$ cat src/rtl/i2s_pkg.sv
// Types and default sizes shared by the I2S transmitter and receiver.
package i2s_pkg;

    localparam int DEF_DATA_W = 24;
    localparam int DEF_SLOT_W = 32;

    typedef struct packed {
        logic [DEF_DATA_W-1:0] left;
        logic [DEF_DATA_W-1:0] right;
    } sample_pair_t;

    typedef enum logic {
        IDLE = 1'b0,
        RUN  = 1'b1
    } state_t;

endpackage

$ cat src/rtl/i2s_bck_gen.sv
// Bit-clock divider: registered bck plus one-clk strobes marking the clk in which bck toggles.
module i2s_bck_gen #(
    parameter int CLK_DIV = 4
) (
    input  logic clk,
    input  logic reset_n,
    input  logic en,
    output logic bck,
    output logic bck_rise,
    output logic bck_fall
);

    localparam int CW = (CLK_DIV > 1) ? $clog2(CLK_DIV) : 1;
    localparam logic [CW-1:0] RELOAD = CW'(CLK_DIV - 1);

    logic [CW-1:0] cnt_q, cnt_d;
    logic          bck_q, bck_d;
    logic          tc;

    assign tc = (cnt_q == '0);

    always_comb begin
        cnt_d    = cnt_q;
        bck_d    = bck_q;
        bck_rise = 1'b0;
        bck_fall = 1'b0;
        if (!en) begin
            cnt_d = RELOAD;
            bck_d = 1'b0;
        end else if (tc) begin
            cnt_d    = RELOAD;
            bck_d    = ~bck_q;
            bck_rise = ~bck_q;
            bck_fall = bck_q;
        end else begin
            cnt_d = cnt_q - 1'b1;
        end
    end

    always_ff @(posedge clk or negedge reset_n) begin
        if (!reset_n) begin
            cnt_q <= RELOAD;
            bck_q <= 1'b0;
        end else begin
            cnt_q <= cnt_d;
            bck_q <= bck_d;
        end
    end

    assign bck = bck_q;

endmodule

$ cat src/rtl/i2s_xmtr.sv
// I2S master transmitter: holding register, frame sequencer and MSB-first serialiser.
// state | meaning
// IDLE  | bck/lrck/data held low, divider and position cleared; waits for enable
// RUN   | frames running; leaves only at a frame boundary once enable is low
module i2s_xmtr
    import i2s_pkg::*;
#(
    parameter int DATA_W  = DEF_DATA_W,
    parameter int SLOT_W  = DEF_SLOT_W,
    parameter int CLK_DIV = 4
) (
    input  logic              clk,
    input  logic              reset_n,
    input  logic              enable,
    input  logic              s_valid,
    output logic              s_ready,
    input  logic [DATA_W-1:0] s_left,
    input  logic [DATA_W-1:0] s_right,
    output logic              bck,
    output logic              lrck,
    output logic              data,
    output logic              underrun
);

    localparam int FRAME_BITS = 2 * SLOT_W;
    localparam int PW         = $clog2(FRAME_BITS);
    localparam logic [PW-1:0] P_LAST  = PW'(FRAME_BITS - 1);
    localparam logic [PW-1:0] P_SLOT  = PW'(SLOT_W);
    localparam logic [PW-1:0] P_LDATA = PW'(DATA_W);
    localparam logic [PW-1:0] P_RDATA = PW'(SLOT_W + DATA_W);

    state_t                state_q, state_d;
    logic [PW-1:0]         pos_q, pos_d, pos_nx;
    logic                  lrck_q, lrck_d;
    logic                  data_q, data_d;
    logic                  underrun_q, underrun_d;
    logic                  hold_full_q, hold_full_d;
    logic [2*DATA_W-1:0]   hold_q, hold_d;
    logic [2*DATA_W-1:0]   shift_q, shift_d;

    logic run_en, bck_fall, bck_rise_unused;
    logic wrap, frame_start, hs, xfer;

    assign run_en = (state_q == RUN);

    i2s_bck_gen #(.CLK_DIV(CLK_DIV)) u_bck_gen (
        .clk      (clk),
        .reset_n  (reset_n),
        .en       (run_en),
        .bck      (bck),
        .bck_rise (bck_rise_unused),
        .bck_fall (bck_fall)
    );

    // A frame boundary is the falling bck that would start position 0.
    assign wrap        = run_en && bck_fall && (pos_q == P_LAST);
    assign frame_start = enable && ((state_q == IDLE) || wrap);
    assign hs          = s_valid && !hold_full_q;
    assign xfer        = frame_start && hold_full_q;

    always_ff @(posedge clk or negedge reset_n) begin
        if (!reset_n) begin
            state_q <= IDLE;
        end else begin
            state_q <= state_d;
        end
    end

    always_comb begin
        state_d = state_q;
        case (state_q)
            IDLE:    if (enable) state_d = RUN;
            RUN:     if (wrap && !enable) state_d = IDLE;
            default: state_d = IDLE;
        endcase
    end

    always_comb begin
        pos_d       = pos_q;
        pos_nx      = pos_q + 1'b1;
        lrck_d      = lrck_q;
        data_d      = data_q;
        shift_d     = shift_q;
        underrun_d  = frame_start && !hold_full_q;
        hold_d      = hs ? {s_left, s_right} : hold_q;
        hold_full_d = (hold_full_q && !xfer) || hs;

        if (frame_start) begin
            pos_d   = '0;
            lrck_d  = 1'b0;
            data_d  = 1'b0;
            shift_d = hold_full_q ? hold_q : '0;
        end else if (run_en && bck_fall) begin
            if (pos_q == P_LAST) begin
                pos_d  = '0;
                lrck_d = 1'b0;
                data_d = 1'b0;
            end else begin
                pos_d  = pos_nx;
                lrck_d = (pos_nx >= P_SLOT);
                // Left bits follow the p=0 delay slot, right bits the p=SLOT_W one.
                if ((pos_nx <= P_LDATA) || ((pos_nx > P_SLOT) && (pos_nx <= P_RDATA))) begin
                    data_d  = shift_q[2*DATA_W-1];
                    shift_d = shift_q << 1;
                end else begin
                    data_d = 1'b0;
                end
            end
        end
    end

    always_ff @(posedge clk or negedge reset_n) begin
        if (!reset_n) begin
            pos_q       <= '0;
            lrck_q      <= 1'b0;
            data_q      <= 1'b0;
            underrun_q  <= 1'b0;
            hold_full_q <= 1'b0;
            hold_q      <= '0;
            shift_q     <= '0;
        end else begin
            pos_q       <= pos_d;
            lrck_q      <= lrck_d;
            data_q      <= data_d;
            underrun_q  <= underrun_d;
            hold_full_q <= hold_full_d;
            hold_q      <= hold_d;
            shift_q     <= shift_d;
        end
    end

    assign lrck     = lrck_q;
    assign data     = data_q;
    assign underrun = underrun_q;
    assign s_ready  = !hold_full_q;

endmodule
$ cat config.mk
export PLATFORM = ihp-sg13g2
export DESIGN_NAME = i2s_xmtr
export DESIGN_NICKNAME = d
export VERILOG_FILES = /design/src/rtl/i2s_pkg.sv /design/src/rtl/i2s_bck_gen.sv /design/src/rtl/i2s_xmtr.sv
export SDC_FILE = /design/constraint.sdc
export NUM_CORES = 1
export LEC_CHECK = 0
export BUFFER_PORTS_ARGS = -buffer_cell sg13g2_buf_2
export CAP_MARGIN = 25
export CELL_PAD_IN_SITES_DETAIL_PLACEMENT = 0
export CELL_PAD_IN_SITES_GLOBAL_PLACEMENT = 1
export CORE_AREA = 24 24 157 160
export DETAILED_ROUTE_END_ITERATION = 7
export DIE_AREA = 0 0 181 184
export HOLD_SLACK_MARGIN = 0.05
export MAX_ROUTING_LAYER = Metal4
export PLACE_DENSITY_LB_ADDON = 0.1
export SLEW_MARGIN = 30
export SYNTH_ARGS = -nofsm -noshare
export SYNTH_HDL_FRONTEND = slang
export SYNTH_SLANG_ARGS = --single-unit
$ cat constraint.sdc
create_clock -name clk -period 3.5 [get_ports clk]
set_clock_uncertainty 0.05 [all_clocks]
set_input_delay 0.7 -clock clk [delete_from_list [all_inputs] [get_ports clk]]
set_output_delay 0.7 -clock clk [all_outputs]
set_load 0.02 [all_outputs]
==> reports/metrics.sh <==
CTS_POST_SETUP_BUFFERS_INSERTED=0
TIMING.RR.START='u_bck_gen.cnt_q[0]$_DFF_PN1_'
P_PER_AREA_nW_PER_UM2=418.4
MAX-CLOCK-PATH-BUFFERS=2
HPWLAFTERDP_MM=9.966
GRT_ANTENNA_BEFORE_REPAIR=0
ROUTE.VIAS.TOTAL=2766
FLOORPLAN_DIE_WIDTH_UM=181
SYNTH_SEQUENTIAL_AREA_RATIO_PCT=57.96
SYNTHESIS.AREA_UM2=9214
WORST_HOLD_PATH.ENDPOINT='data$_DFFE_PN0P_'
YOSYSWARNINGS=1
N_ANTENNA_CELL=0
FINAL_MIN_PERIOD_OVER_CLOCK_PERIOD_PCT=53.68
WORST_EP_REQUIRED_NS=3.67
FILLERS=883
WELL_TAP_COUNT=0
SYNTH_NETS=422
CTS_TREE='built'
PLACE_INST=446
GRTUSAGETOTAL_PCT=7.594
MIN_DELAY_PATH_DEPTH=2
GLOBAL_PLACER_S_FINAL_WEIGHTED_CONGESTION=0.5943
DRC=0
DETAIL_ROUTE.WL_PER_CELL_UM=27.64
CTS_HOLD_BUF=0
VIAS_PER_CELL=5.936
CATEGORY_OF_THE_WORST_SETUP_PATH_LAUNCH_POINT='flip-flop'
WORST_IR_DROP_ON_VDD_V=0.004352
VIA_COUNT_OF_THE_FIRST_GLOBAL_ROUTING_PASS=3246
LEAKAGE_nW=536.1
CRITICAL_PATH.REG2REG.ENDPOINT='shift_q[7]$_DFFE_PN0P_'
H-TREE-DEPTH=4
GRT_PASS1_WL_MM=20.75
SETUP_SLACK_OF_THE_WORST_REGISTER_TO_REGISTER_PATH_NS=1.62
MAX_CAP_VIOL=0
FINALMAXSLEWVIOLATIONS=0
WORSTREGTOREGCELLS=7
CLK-INSERTION-DELAY-LATE_NS=0.34
SYNTHDOMINANTCELLAREASHARE_PCT=57.96
SYNTH_SEQ_CELLS=109
INSTANCES_NO_FILL=466
GRT_SETUP_UNREPAIRED='no'
MIN_CLOCK_PERIOD_POST_ROUTE_NS=1.879
NNETSFINAL=517
SYNTHESIS.INSTANCES=370
STD_CELL_ROWS=35
HOLD_VIOL_FINAL=0
MAXIMUM_NUMBER_OF_PINS_ON_ONE_NET_BEFORE_GLOBAL_ROUTE_REPAIR=17
DESIGN.CORE.AREA_UM2=17590
CTS_INSERTED_BUFFERS=17
DIEHEIGHT_UM=184
CTS.REPORTEDPATHS.CLKPINSLEW_NS=0.04
GRT-OVFL-TOTAL=0
TOTAL_DIE_AREA_UM2=33300
ROUTED_WL_MM=12.88
FAILED_CHECKS='max-fanout violations'
TIMING.SETUP.TNS_NS=0
DETAIL-ROUTE-ANTENNA-NETS=0
LAYOUT.CELL_AREA.NON_FILLER_UM2=10110
CELL_TAKING_THE_MOST_AREA_AFTER_SYNTHESIS='dfrbpq_1'
POST_CTS.RESIZED_INSTANCES=0
SYNTH.CELLS.MOST_FREQUENT='112 x mux2_1, 109 x dfrbpq_1, 49 x and2_1'
POST_DP_CELL_AREA_UM2=9698
CP-END-KIND='flip-flop'
MIN-DELAY-PATH-CLASS='flip-flop to flip-flop'
YOSYSMOSTFREQUENTCELL='mux2_1'
CLKSINKCOUNT=109
WORSTPATHARRIVAL_NS=2.05
PORT_BUFFERS=56
YOSYS-TOP-CELLS-AREA='dfrbpq_1 58%, mux2_1 22%, mux2_2 6.7%, and2_1 4.8%, buf_8 2.0%'
TIMING.CRITICAL_PATH.FANOUT_MAX=8
AVG_SYNTHESIZED_CELL_AREA_UM2=24.90
DETAIL_ROUTE.ITER0.VIOLATIONS=81
HIGHEST_ATTAINABLE_CLOCK_FREQUENCY_MHz=532.3
SETUP_VIOLATIONS=0
LAYOUT-DRIVE-GT1-SHARE_PCT=22.53
FANOUT_VIOLATIONS=1
HOLDCRITSTARTPOINT='data$_DFFE_PN0P_'
POSTSYNTH.TOPFLOPCELL='dfrbpq_1'
OUTCOME='finished with violations'
CTS_ROOT_BUF='buf_4'
AREAGROWTHSYNTHTOFINISH_PCT=9.689
SYNTH.DISTINCT_CELLS=24
CRITPATHKIND='flip-flop to flip-flop'
MAX_SLEW_MARGIN_PCT=86.84
INITIAL_CORE_UTIL_PCT=52.38
DRT_PASS1_ITERATIONS=4
NUMBER_OF_PRIMARY_I_O_PINS=57
TIMING_WORST_SLEW_PIN_VALUE_NS=0.3299
-- cell usage in the layout (no fill, tap or decap) --
| cell type | Yosys | final |
|---|---|---|
| nor3_1 | 2 | 2 |
| mux2_2 | 31 | 31 |
| a22oi_1 | 2 | 2 |
| buf_2 | 5 | 56 |
| mux2_1 | 112 | 112 |
| dfrbpq_1 | 109 | 109 |
| nand3b_1 | 1 | 1 |
| nor4_2 | 1 | 1 |
| nor2b_1 | 3 | 3 |
| nand3_1 | 3 | 3 |
| nor2_1 | 9 | 9 |
| a21o_1 | 1 | 1 |
| buf_4 | 4 | 1 |
| and2_1 | 49 | 49 |
| xnor2_1 | 4 | 4 |
| nand4_1 | 1 | 1 |
| and4_1 | 1 | 1 |
| xor2_1 | 3 | 3 |
| buf_8 | 8 | 16 |
| o21ai_1 | 2 | 2 |
| nand2b_1 | 2 | 2 |
| buf_1 | 9 | 46 |
| nand2_1 | 4 | 4 |
| inv_1 | 4 | 7 |
-- flip-flops by register name (all words and copies together) (netlist names) --
name,cells
data,1
u_bck_gen.cnt_q,2
pos_q,6
run_en,1
hold_q,48
u_bck_gen.bck,1
underrun,1
hold_full_q,1
shift_q,48
-- cell type report --
type                            count  area [um2]  area share [%]
Clock inverter                      3       16.33          0.1616
Clock buffer                       17       391.9           3.878
Sequential cell                   109        5340           52.84
Timing Repair Buffer              102       841.9           8.330
Inverter                            4       21.77          0.2154
Multi-Input combinational cell    231        3495           34.58
-- how the worst max path moves through the flow --
stage | from | endpoint | slack (ns)
2_1_floorplan | s_valid | hold_q[38]$_DFFE_PN0P_ | 1.99
3_3_place_gp | enable | shift_q[6]$_DFFE_PN0P_ | 1.54
3_5_place_dp | enable | shift_q[7]$_DFFE_PN0P_ | 1.51
4_1_cts | u_bck_gen.cnt_q[0]$_DFF_PN1_ | shift_q[7]$_DFFE_PN0P_ | 1.61
5_1_grt | u_bck_gen.cnt_q[0]$_DFF_PN1_ | shift_q[7]$_DFFE_PN0P_ | 1.46
6_report | u_bck_gen.cnt_q[0]$_DFF_PN1_ | shift_q[7]$_DFFE_PN0P_ | 1.62
-- where the power goes --
group / internal (mW) / switching (mW)
Clock: 0.348 / 0.283
Sequential: 2.42 / 0.177
Combinational: 0.671 / 0.328
-- worst max-delay path, stage by stage (launching register included) --
cell,delay [ns]
dfrbpq_1,0.23
nand4_1,0.30
nor4_2,0.23
o21ai_1,0.17
buf_1,0.18
buf_1,0.21
buf_1,0.21
mux2_2,0.18
-- metrics by stage --
step	power (mW)	hold slack, ns	utilization [%]	setup WS (ns)
6_report	4.228	0.2459	57.45	1.621
5_1_grt	4.437	0.2678	57.45	1.458
4_1_cts	4.268	0.2503	57.45	1.611
3_5_place_dp	3.633	0.2399	55.13	1.513
3_3_place_gp	3.612	0.2344	55.13	1.540
2_1_floorplan	3.464	0.2203	-	1.988
-- metal layers --
layer / GRT usage, % / routed length [um]
Metal4: 0 / 86
Metal5: - / 0
Metal2: 13.62 / 7215
Metal3: 8.779 / 5577
-- cells by family (layout without fill, tap and decap cells) --
family | after synthesis | count (layout) | share of synthesized area, %
compound gates | 5 | 5 | 0.5703
xor+xnor | 7 | 7 | 1.103
buf+inv | 30 | 126 | 4.116
flops | 109 | 109 | 57.96
mux | 143 | 143 | 28.77
simple gates | 76 | 76 | 7.483
Power figures use the tool's default switching activity.
